<file path="config.mk">
export PLATFORM = asap7
export DESIGN_NAME = serial_adder
export DESIGN_NICKNAME = d
export VERILOG_FILES = /design/src/rtl/serial_adder_pkg.sv /design/src/rtl/serial_adder_fa2.sv /design/src/rtl/serial_adder.sv
export SDC_FILE = /design/constraint.sdc
export NUM_CORES = 1
export LEC_CHECK = 0
export ABC_AREA = 1
export ABC_CLOCK_PERIOD_IN_PS = 270
export BUFFER_PORTS_ARGS = -buffer_cell BUFx2_ASAP7_75t_R
export CAP_MARGIN = 0
export CORE_UTILIZATION = 45
export CORNER = BC
export CTS_CLUSTER_DIAMETER = 15
export CTS_CLUSTER_SIZE = 16
export DETAILED_ROUTE_END_ITERATION = 16
export PLACE_DENSITY = 0.67
export SLEW_MARGIN = 5
export SYNTH_ARGS = -nofsm -noshare
export SYNTH_HDL_FRONTEND = slang
export SYNTH_SLANG_ARGS = --single-unit
export TNS_END_PERCENT = 50
</file>
<file path="constraint.sdc">
# times in ps, capacitances in fF
create_clock -name clk -period 270 [get_ports clk]
set_input_delay 54 -clock clk [delete_from_list [all_inputs] [get_ports clk]]
set_output_delay 54 -clock clk [all_outputs]
set_load 1 [all_outputs]
</file>
<file path="src/rtl/serial_adder_pkg.sv">
// Shared definitions for the bit-serial add/subtract unit.
package serial_adder_pkg;

  localparam int unsigned DEFAULT_WIDTH = 8;
  localparam int unsigned MIN_WIDTH     = 2;
  localparam int unsigned MAX_WIDTH     = 32;

  // Sequencer states; the encoding is shared with other ALU blocks.
  typedef enum logic [1:0] {
    IDLE = 2'd0,
    RUN  = 2'd1,
    DONE = 2'd2
  } state_t;

  // Bit counter width: must hold the value WIDTH without wrapping.
  function automatic int unsigned cnt_width(input int unsigned w);
    return $clog2(w) + 1;
  endfunction

endpackage : serial_adder_pkg

</file>
<file path="src/rtl/serial_adder_fa2.sv">
// One-bit full adder used as the serial bit cell.
module serial_adder_fa2 (
  input  logic a,
  input  logic b,
  input  logic cin,
  output logic s_c,
  output logic co_c
);

  // Sum and majority carry of the three input bits.
  always_comb begin
    s_c  = a ^ b ^ cin;
    co_c = (a & b) | (a & cin) | (b & cin);
  end

endmodule : serial_adder_fa2

</file>
<file path="src/rtl/serial_adder.sv">
// Bit-serial adder/subtractor: one result bit per clock, LSB first.
module serial_adder
  import serial_adder_pkg::*;
#(
  parameter int unsigned WIDTH = DEFAULT_WIDTH
) (
  input  logic             clk,
  input  logic             rst_n,
  input  logic             start,
  input  logic             sub,
  input  logic [WIDTH-1:0] a,
  input  logic [WIDTH-1:0] b,
  output logic             busy,
  output logic             done,
  output logic [WIDTH-1:0] sum,
  output logic             cout,
  output logic             ovf
);

  localparam int unsigned CNT_W = cnt_width(WIDTH);
  localparam logic [CNT_W-1:0] LAST_BIT = CNT_W'(WIDTH - 1);

  state_t             state_q, state_nxt;
  logic [WIDTH-1:0]   a_sh_q, a_sh_nxt;
  logic [WIDTH-1:0]   b_sh_q, b_sh_nxt;
  logic [WIDTH-1:0]   sum_nxt;
  logic [CNT_W-1:0]   cnt_q, cnt_nxt;
  logic               carry_q, carry_nxt;
  logic               sub_q, sub_nxt;
  logic               cout_nxt, ovf_nxt;
  logic               busy_nxt, done_nxt;
  logic               armed_q;
  logic               fa_s_c, fa_co_c;

  // Serial bit cell: subtraction inverts B and seeds the carry with 1.
  serial_adder_fa2 u_fa (
    .a   (a_sh_q[0]),
    .b   (b_sh_q[0] ^ sub_q),
    .cin (carry_q),
    .s_c (fa_s_c),
    .co_c(fa_co_c)
  );

  // Next-state, datapath and registered-output decode.
  always_comb begin
    state_nxt = state_q;
    a_sh_nxt  = a_sh_q;
    b_sh_nxt  = b_sh_q;
    sum_nxt   = sum;
    cnt_nxt   = cnt_q;
    carry_nxt = carry_q;
    sub_nxt   = sub_q;
    cout_nxt  = cout;
    ovf_nxt   = ovf;

    unique case (state_q)
      IDLE: begin
        // armed_q keeps a start coincident with reset release from being taken.
        if (start && armed_q) begin
          state_nxt = RUN;
          a_sh_nxt  = a;
          b_sh_nxt  = b;
          carry_nxt = sub;
          sub_nxt   = sub;
          cnt_nxt   = '0;
          sum_nxt   = '0;
          cout_nxt  = 1'b0;
          ovf_nxt   = 1'b0;
        end
      end
      RUN: begin
        sum_nxt   = {fa_s_c, sum[WIDTH-1:1]};
        a_sh_nxt  = {1'b0, a_sh_q[WIDTH-1:1]};
        b_sh_nxt  = {1'b0, b_sh_q[WIDTH-1:1]};
        carry_nxt = fa_co_c;
        cnt_nxt   = cnt_q + CNT_W'(1);
        if (cnt_q == LAST_BIT) begin
          state_nxt = DONE;
          cout_nxt  = fa_co_c;
          // Overflow: carry into the MSB differs from carry out of it.
          ovf_nxt   = carry_q ^ fa_co_c;
        end
      end
      DONE: begin
        state_nxt = IDLE;
      end
      default: begin
        state_nxt = IDLE;
      end
    endcase

    busy_nxt = (state_nxt == RUN);
    done_nxt = (state_nxt == DONE);
  end

  // All state and output flops, asynchronously cleared.
  always_ff @(posedge clk or negedge rst_n) begin
    if (!rst_n) begin
      state_q <= IDLE;
      a_sh_q  <= '0;
      b_sh_q  <= '0;
      cnt_q   <= '0;
      carry_q <= 1'b0;
      sub_q   <= 1'b0;
      armed_q <= 1'b0;
      busy    <= 1'b0;
      done    <= 1'b0;
      sum     <= '0;
      cout    <= 1'b0;
      ovf     <= 1'b0;
    end else begin
      state_q <= state_nxt;
      a_sh_q  <= a_sh_nxt;
      b_sh_q  <= b_sh_nxt;
      cnt_q   <= cnt_nxt;
      carry_q <= carry_nxt;
      sub_q   <= sub_nxt;
      armed_q <= 1'b1;
      busy    <= busy_nxt;
      done    <= done_nxt;
      sum     <= sum_nxt;
      cout    <= cout_nxt;
      ovf     <= ovf_nxt;
    end
  end

endmodule : serial_adder
</file>
=== Word level (Yosys, flattened, before mapping) ===
Index checks and enable logic that the tools add are counted.

* Bits in registers: 37
* Input bits: 20
* Output and inout bits: 12
* Word-level logic and storage cells: 52

* Add/sub/neg operators: 1
* Equality and inequality tests: 6
* Mux-type cells: 18
* Bitwise logic cells: 9
* Reductions and logical operators: 6

{| class="wikitable"
|+ Operators with widths
! operator !! number
|-
| 8-bit case mux with 2 select lines || 3
|-
| 8-bit two-way mux || 3
|-
| 4-bit case mux with 2 select lines || 1
|-
| 1-bit case mux with 2 select lines || 3
|-
| 4-bit by 1-bit adder with 4-bit output (second input constant) || 1
|-
| 2-bit by 1-bit == test with 1-bit output (second input constant) || 2
|-
| 4-bit by 3-bit == test with 1-bit output (second input constant) || 1
|-
| 1-bit two-way mux || 4
|-
| 2-bit two-way mux || 2
|-
| 4-bit two-way mux || 1
|-
| 2-bit inequality test (second input constant) || 2
|-
| 2-bit case mux with 2 select lines || 1
|-
| 2-bit AND reduction || 2
|-
| 1-bit XOR || 4
|-
| 1-bit bitwise AND || 3
|-
| 3-bit AND reduction || 1
|-
| 2-bit == test (second input constant) || 1
|-
| 2-bit logical NOT || 1
|-
| 1-bit OR || 2
|-
| 2-bit nonzero test || 1
|-
| 1-bit logical AND || 1
|}

=== Logic depth before layout (Yosys ltp) ===
Gate-level depths: netlist (run 1).

* Depth after elaboration: 7
* Gate-level depth with buffers: 8
* Gate-level depth less buffers: 6

=== Hierarchy ===
Synthesis (run 1) repeated with hierarchy kept, for this count alone.

* Cell total of the unflattened synthesis: 190
* Area total of the unflattened synthesis: 27.921 sq um

{| class="wikitable"
|+ Modules (own cells, without submodules)
! module !! times used !! cells each !! area an instance (sq um) !! sequential area each (sq um)
|-
| serial_adder || 1 || 187 || 27.571 || 13.268
|-
| serial_adder_fa2 || 1 || 3 || 0.350 || 0.000
|}

=== Least setup slack after synthesis (run 1) ===
OpenSTA, ideal clock, no wires.

* Kind: register to register
* From: reg sub_q
* To: reg carry_q
* Setup time: 15.1 ps
* Data arrival time: 142.8 ps
* Required time: 254.9 ps
* Slack: 112.1 ps
* Cell stages (with the launch flop): 7
* Path buffers: 0
* Clock period less this slack: 157.9 ps
* Cell sequence: DFFASRHQNx1 XOR2x2 FAx1 INVx1 AND3x1 AOI21x1 NAND2x1

* Longest elaborated chain between the ends: 5
* Elaborated cells on any way between the ends: 6
* Those cells by class: 1 x mux; 5 x bitwise

{| class="wikitable"
|+ RTL lines
! item !! line !! text
|-
| start: declaration || serial_adder.sv:29 || <nowiki>logic sub_q, sub_nxt;</nowiki>
|-
| start signal: assignment || serial_adder.sv:117 || <nowiki>sub_q <= sub_nxt;</nowiki>
|-
| 1-bit XOR (*) || serial_adder.sv:38 || <nowiki>.b (b_sh_q[0] ^ sub_q),</nowiki>
|-
| 1-bit bitwise AND || serial_adder_fa2.sv:13 || <nowiki>co_c = (a & b) | (a & cin) | (b & cin);</nowiki>
|-
| 1-bit OR || serial_adder_fa2.sv:13 ||
|-
| 1-bit OR (*) || serial_adder_fa2.sv:13 ||
|-
| 1-bit case mux with 2 select lines (*) || serial_adder.sv:56 || <nowiki>unique case (state_q)</nowiki>
|-
| end signal: assignment || serial_adder.sv:116 || <nowiki>carry_q <= carry_nxt;</nowiki>
|-
| end: declaration || serial_adder.sv:28 || <nowiki>logic carry_q, carry_nxt;</nowiki>
|}

Mark *: on every way between the ends. The rest lies on a longest branch, timed or not.
A chain may end at the register's enable or synchronous reset.

==> results of run 1 <==
[worst reg2reg max path, stage by stage (launching register included)]
cell and delay (ps):
DFFASRHQNx1 73, INVx5 13, NOR2x2 24, NOR2x2 14
BUFx3 31, INVx1 24, OAI22x1 11
[power breakdown]
part           internal (uW)  switching (uW)
Sequential               300            63.4
Clock                   31.6            71.2
Combinational            217             271
[cell usage in the layout (no fill, tap or decap), drive strengths merged, types with 4 or more instances in the layout]
cell type / count
DFFASRHQN: 35
AO22: 9
AND3: 8
BUF: 38
AOI211: 6
NOR2: 15
TIEHI: 36
OA21: 10
NAND2: 22
OAI21: 13
NAND3: 4
INV: 34
[layer usage]
layer / wire length, um / GRT usage, %
M2: 167 / 12.3
M3: 189 / 10.7
M4: 27 / 2.24
M5: 18 / 2.46
M6: 0 / 0
M7: 0 / 0
[area by class of cell]
type / count / area [um^2] / share of cell area, %
multi-input cells: 99 / 11.2 / 34.9
clock buffers: 5 / 0.365 / 1.13
clock inverters: 3 / 0.233 / 0.724
tie cells: 36 / 1.57 / 4.89
repair buffers: 33 / 2.43 / 7.56
well taps: 56 / 1.63 / 5.07
flip-flops and latches: 35 / 13.3 / 41.2
inverters: 31 / 1.46 / 4.53
[state kept, by name, summed over array words and instances, names as in the netlist]
signal,count
cout,1
busy,1
armed_q,1
sum,8
a_sh_q,8
ovf,1
sub_q,1
carry_q,1
cnt_q,4
b_sh_q,8
done,1
[logic make-up after synthesis]
logic type | synth area share (%)
and+or+nand+nor | 19.1
AOI/OAI and AO/OA | 20.1
buffers and inverters | 8.97
DFF | 49.2
xor gates and xnor gates | 1.78
adders and majority gates | 0.757
other | 0.162
[metrics by stage]
stage,hold slack [ps],area [um^2],cells
final,24.0,32.2,298
after global routing,21.1,32.2,298
after CTS,22.8,32.2,298
after detailed placement,38.9,31.6,290
after global placement,38.3,31.6,290
after floorplan,36.3,28.5,209
[worst paths after layout]
kind | slack, ps | endpoint
worst min register to register | 38 | sum[7]
worst min-delay path | 24 | b_sh_q[3]
max in group asynchronous | 214 | b_sh_q[7]
worst max-delay path | 66 | sum[7]
min in group asynchronous | 31 | sum[2]
worst max register to register | 66 | sum[7]
==> results.toml, run 1 <==
[synth]
synth_common_cells = "35 x DFFASRHQNx1, 28 x INVx1, 20 x NAND2x1"
synth_ff_type = "DFFASRHQNx1"
synth_area_leader_cell = "DFFASRHQNx1"
synth_most_common_cell = "DFFASRHQNx1"
yosysWarnings = 1
avgSynthCellArea_um2 = 0.155
syn_area_um2 = 27.0
netlist_instances = 174
synthTopCellsByArea = "DFFASRHQNx1 49%, NAND2x1 6.5%, OAI21x1 5.6%"
ys_async_sr_fraction_pct = 100
seq_area_frac_synth_pct = 49.2
ys_types = 28
synth_top_area_share_pct = 49.2
yosys_register_bits = 35

[sta]
setup_ws_ps = 66.1
setup_viol = 0
fin_skew_ps = 4.50
fmax_mhz = 4900
final_max_slew_viol_count = 0
final_hold_viol_count = 0
max_slew_margin_pct = 65.3
setup_tns_ps = 0
finalCritPeriodShare_pct = 75.5
fin_crit_ps = 204
worst_pin_slew_ps = 111
rsz0062_at_grt = "no"

[hold_path]
min_path_type = "in -> reg"
whs_path_depth = 3
holdCritStartpoint = "b[3]"

[critical_path]
arrival_ps = 228
crit_start = "done"
worst-endpoint-required_ps = 294
crit_top_cell = "NOR2x2"
cp_slowest_stage_delay_ps = 73
worstSetupPathType = "reg -> reg"
path_depth = 6
slowest_stage = "DFFASRHQNx1"
path_buf_inv = 3
cp_max_fo = 20
critPathTopFamily = "flip-flops"
r2r-start = "done"
r2r.worst_path.cells = 6
critPathCaptureType = "flip-flop"
crit_chain = "INVx5 > NOR2x2 > NOR2x2 > BUFx3 > INVx1 > OAI22x1"
start_kind = "flip-flop"

[routing]
drc = 0
wl_um = 403
drt-pass1-iter-count = 2
via_per_inst = 5.47
detail_route.wl_per_cell_um = 1.35
vias = 1630
drt_iter0_markers = 15
postRouteAntennaNets = 0

[clock_tree]
cts-resized-gates = 0
clkSlewWorstSetupHoldPaths_ps = 27
cts_htree_levels = 2
cts_tree = "built"
clk_path_buf_depth = 2
cts.sinks = 35
hold_buffers = 0
cts-root-buf = "BUFx2"
cts_setup_buffers = 0
cts_made_buffers = 5
clkLatencyLatePin_ps = 39

[global_route]
grt_overflow = 0
grt_pass1_wl_um = 690
grt_use_total_pct = 5.65
grt_pass1_vias = 1571
grt_max_degree = 36

[die]
die_x_um = 9.74
core-area_um2 = 58.0
ioPinCount = 32
initial_core_util_pct = 46.5
row_count = 28
fp.dieH_um = 9.74
dieArea_um2 = 94.9

[finish]
num_antenna_cells = 0
fillers = 325
drive_gt1_share_pct = 27.7
post-route-util_pct = 55.6
layout.nets = 262
syn2layout_area_growth_pct = 19.4

[placed_design]
portBuffers = 31
gp_congestion = 0.524
dp_slack_ps = 73.0
hpwl_um = 297

[pwr]
leakage_uw = 0.0136
finalPower_uw = 954
power.density_mw_per_mm2 = 29600
peakVddDrop_mv = 6.35

[run]
drv_cap = 0

[status]
outcome = "completed"
Power figures use the tool's default switching activity.
==> run 2: changes to the inputs <==
ABC_CLOCK_PERIOD_IN_PS = 175   (was 270)
PLACE_DENSITY = 0.69   (was 0.67)
clock period = 175 ps   (was 270 ps; I/O delays follow)
==> run 2 against run 1 <==
Final area increased by 2.4%. Worst setup slack got worse by 60 ps. Register-to-register slack got worse by 59 ps. Via count increased by 2.1%. Critical path type is now reg -> out. Largest cell class unchanged. Largest power group unchanged.
==> results.toml, run 2 (same netlist as run 1, synthesis figures left out) <==
[sta]
final_max_slew_viol_count = 0
finalCritPeriodShare_pct = 96.5
setup_viol = 0
final_hold_viol_count = 0
fin_crit_ps = 169
worst_pin_slew_ps = 118
fmax_mhz = 5920
rsz0062_at_grt = "no"
fin_skew_ps = 3.55
max_slew_margin_pct = 63.1

[clock_tree]
cts_made_buffers = 5
cts_htree_levels = 2
hold_buffers = 0
cts_tree = "built"
cts-root-buf = "BUFx2"
clkSlewWorstSetupHoldPaths_ps = 25
cts.sinks = 35
clk_path_buf_depth = 2
clkLatencyLatePin_ps = 39

[global_route]
grt_use_total_pct = 6.04
grt_overflow = 0
grt_pass1_wl_um = 735
grt_max_degree = 36
grt_pass1_vias = 1694

[die]
core-area_um2 = 58.0
initial_core_util_pct = 46.5
row_count = 28
ioPinCount = 32
fp.dieH_um = 9.74
die_x_um = 9.74
dieArea_um2 = 94.9

[pwr]
combinationalPowerShare_pct = 51.5
switching_power_uw = 632
seq_power_share_pct = 36.1
internal_power_uw = 913
clockPowerShare_pct = 12.4
finalPower_uw = 1540
peakVddDrop_mv = 11.4
power.density_mw_per_mm2 = 46800
leakage_uw = 0.0145
p_sw_share_pct = 40.9

[finish]
layout_commonest_cell = "BUFx2"
post-route-util_pct = 56.9
reg.largest.list = "a_sh_q x8, b_sh_q x8, sum x8"
fillers = 332
drive_gt1_share_pct = 30.2
layout.nets = 268
mostFrequentLayoutCells = "37 x BUFx2, 36 x TIEHIx1, 35 x DFFASRHQNx1, 26 x INVx1, 20 x NAND2x1"
syn2layout_area_growth_pct = 22.3
num_antenna_cells = 0

[routing]
drt-pass1-iter-count = 3
detail_route.wl_per_cell_um = 1.37
drc = 0
drt_iter0_markers = 26
postRouteAntennaNets = 0
wl_m3_um = 197
vias = 1665
wl_m4_um = 30
m2Wirelength_um = 167
wl_um = 417
via_per_inst = 5.48

[hold_path]
min_path_type = "in -> reg"

[placed_design]
hpwl_um = 308
gp_congestion = 0.519
portBuffers = 31

[critical_path]
cp_max_fo = 8
start_kind = "flip-flop"
arrival_ps = 134
worst-endpoint-required_ps = 140
worstSetupPathType = "reg -> out"
critPathCaptureType = "primary output"

[run]
drv_cap = 0

[status]
outcome = "completed"
==> run 2: changes by cell type in the layout (fill, tap and decap cells not counted), sizes merged <==
cell | previous run | this run
INV | 34 | 32
BUF | 38 | 46
==> run 2: cell type report <==
type / instances / area [um^2] / share of cell area, %
tap: 56 / 1.63 / 4.95
tie: 36 / 1.57 / 4.77
clock buffer: 7 / 0.671 / 2.03
multi-input combinational: 99 / 11.2 / 34.1
timing repair buffer: 39 / 3.02 / 9.15
clock inverter: 1 / 0.0875 / 0.265
inverter: 31 / 1.50 / 4.55
sequential: 35 / 13.3 / 40.2
==> run 2: worst max-delay path: stages, from the launching register on <==
cell	delay, ps
DFFASRHQNx1	56
INVx2	21
BUFx2	18
==> run 2: worst paths after layout <==
check	start	endpoint	slack, ps	cells after the start
min in group asynchronous	rst_n	a_sh_q[7]	9	1
hold / removal	b[5]	b_sh_q[5]	6	3
setup reg to reg	done	cnt_q[2]	7	6
max in group asynchronous	rst_n	b_sh_q[2]	137	1
hold reg to reg	sum[7]	sum[7]	39	1
setup / recovery	busy	busy	6	2
==> run 2: timing repair <==
action | in CTS | in global routing
setup buffers | 1 | 1
endpoints found under the setup margin | 9 | 12
pin swaps | 0 | 0
resized for setup | 1 | 2
==> run 2: power by group through the flow <==
| stage | registers [uW] | clock network [uW] | logic, uW |
|---|---|---|---|
| floorplan | 548 | 0 | 707 |
| global placement | 565 | 0 | 783 |
| detailed placement | 565 | 0 | 790 |
| CTS | 557 | 194 | 793 |
| global route | 564 | 205 | 841 |
| finish | 557 | 192 | 795 |
==> run 2: layer usage <==
layer  GRT usage (%)  up-vias  share of wire (%)
M2              12.9      910                 40
M5              2.81        0                5.3
M3              11.3       71                 47
M6                 0        0                  0
M7                 0        -                  0
M1                 -      662                  -
M4              2.74       22                7.2
==> run 2: through the flow <==
stage	instances	instance area [um^2]	worst slack (ps)	TNS, ps	hold WS (ps)
finish	304	33.0	6.06	0	6.15
global route	304	33.0	0.913	0	2.68
CTS	303	32.9	0.125	0	5.43
detailed placement	294	32.0	-0.374	-0.374	39.4
global placement	294	32.0	2.59	0	39.4
floorplan	209	28.5	17.1	0	18.1
==> run 3: changes to the inputs <==
ABC_CLOCK_PERIOD_IN_PS = 195   (was 175)
CORE_MARGIN = 1.2   (was unset)
PLACE_DENSITY = 0.67   (was 0.69)
SKIP_LAST_GASP = 1   (was unset)
clock period = 195 ps   (was 175 ps; I/O delays follow)
==> run 3 against run 2 <==
Flip-flop and latch count unchanged. Final area decreased by 0.84%. First-iteration DRC count increased by 46%. Worst setup slack improved by 6.9 ps. Sequential share of layout area increased by 0.34 points. Die area increased by 8.4%. Register-to-register slack improved by 13 ps. Core utilization decreased by 0.48 points. Power decreased by 11%. Via count increased by 0.60%. Combinational power decreased by 13%. Largest cell class unchanged. Highest routed layer unchanged.
==> results.toml, run 3 (same netlist as run 1, synthesis figures left out) <==
[status]
outcome = "completed"

[critical_path]
start_kind = "flip-flop"
regToRegSetupSlack_ps = 20
r2r-start = "done"
cp_max_fo = 8
worst-endpoint-required_ps = 156
crit_path_end = "busy"
path_depth = 2
r2r_end = "ovf"
r2r.worst_path.cells = 6
crit_start = "busy"
path_buf_inv = 2
cp_slowest_stage_delay_ps = 55
arrival_ps = 143
crit_chain = "INVx1 > BUFx2"
critPathCaptureType = "primary output"
slowest_stage = "DFFASRHQNx1"
critPathTopFamily = "flip-flops"
worstSetupPathType = "reg -> out"

[sta]
timing.hold.ws_ps = 10.8
finalCritPeriodShare_pct = 93.4
fin_crit_ps = 182
final_max_slew_viol_count = 0
worst_pin_slew_ps = 112
final_hold_viol_count = 0
fmax_mhz = 5490
setup_ws_ps = 12.9
fin_skew_ps = 2.77
setup_viol = 0
max_slew_margin_pct = 65.0
setup_tns_ps = 0
rsz0062_at_grt = "no"

[pwr]
peakVddDrop_mv = 7.96
power.density_mw_per_mm2 = 42000
leakage_uw = 0.0141

[clock_tree]
cts_made_buffers = 5
cts_htree_levels = 2
cts_tree = "built"
hold_buffers = 0
clkLatencyLatePin_ps = 37
clk_path_buf_depth = 2
cts-resized-gates = 0
cts.sinks = 35
cts-root-buf = "BUFx2"
cts_setup_buffers = 0
clkSlewWorstSetupHoldPaths_ps = 24

[die]
fp.dieH_um = 10.1
ioPinCount = 32
row_count = 28
dieArea_um2 = 103
core-area_um2 = 58.0
die_x_um = 10.1
initial_core_util_pct = 46.5

[placed_design]
hpwl_um = 324
dpl_cell_area_um2 = 31.9
portBuffers = 31
gp_congestion = 0.540
dp_slack_ps = 25.3

[global_route]
grt_use_total_pct = 5.80
grt_overflow = 0
grt_pass1_vias = 1643
grt_max_degree = 36
grt_pass1_wl_um = 746

[routing]
vias = 1675
drt_iter0_markers = 38
via_per_inst = 5.56
postRouteAntennaNets = 0
detail_route.wl_per_cell_um = 1.43
drt-pass1-iter-count = 3
wl_um = 431
drc = 0

[finish]
design_area_um2 = 32.7
reg.largest.list = "a_sh_q x8, b_sh_q x8, sum x8"
mostFrequentLayoutCells = "37 x BUFx2, 36 x TIEHIx1, 35 x DFFASRHQNx1, 28 x INVx1, 20 x NAND2x1"
layout_commonest_cell = "BUFx2"
num_antenna_cells = 0
syn2layout_area_growth_pct = 21.3
drive_gt1_share_pct = 28.6
layout.nets = 265

[run]
drv_cap = 0

[hold_path]
min_path_type = "in -> reg"
holdCritStartpoint = "b[3]"
[run 3: worst min-delay path by stage]
| stage | endpoint | slack, ps | cells after the start |
|---|---|---|---|
| final | b_sh_q[3] | 11 | 3 |
| after global routing | b_sh_q[4] | 9 | 3 |
| after CTS | b_sh_q[3] | 10 | 3 |
| after detailed placement | sum[7] | 38 | 1 |
| after global placement | sum[7] | 37 | 1 |
| after floorplan | a_sh_q[0] | 22 | 0 |
[run 3: metal layers]
metal	vias up	routed length (um)	global-route usage (%)
M4	26	46	2.70
M5	0	20	2.26
M7	-	0	0
M3	90	200	10.6
M6	0	0	0
M1	656	-	-
M2	903	164	12.9
[run 3: final cells by class]
type | instances | area, um^2
Fill cell | 334 | 25.3
Sequential cell | 35 | 13.3
Multi-Input combinational cell | 99 | 11.2
Timing Repair Buffer | 36 | 2.76
Tap cell | 56 | 1.63
Tie cell | 36 | 1.57
Inverter | 31 | 1.46
Clock buffer | 8 | 0.787
[run 3: power by group]
part,internal [uW],switching [uW]
combinational,313,382
clock,87.0,89.6
sequential,415,87.0
[run 3: stage by stage]
stage                     util, %  total power, uW  std cells
final                        56.4             1370        301
after global routing         56.4             1430        301
after CTS                    56.4             1380        301
after detailed placement     55.1             1210        293
after global placement       55.1             1210        293
after floorplan                 -             1130        209
[run 3: tightest hold or removal path, delay by kind of cell]
family / cells / cell delay [ps]
buffers and inverters: 1 / 11
AO/OA/AOI/OAI: 1 / 6
AND/OR/NAND/NOR: 1 / 7
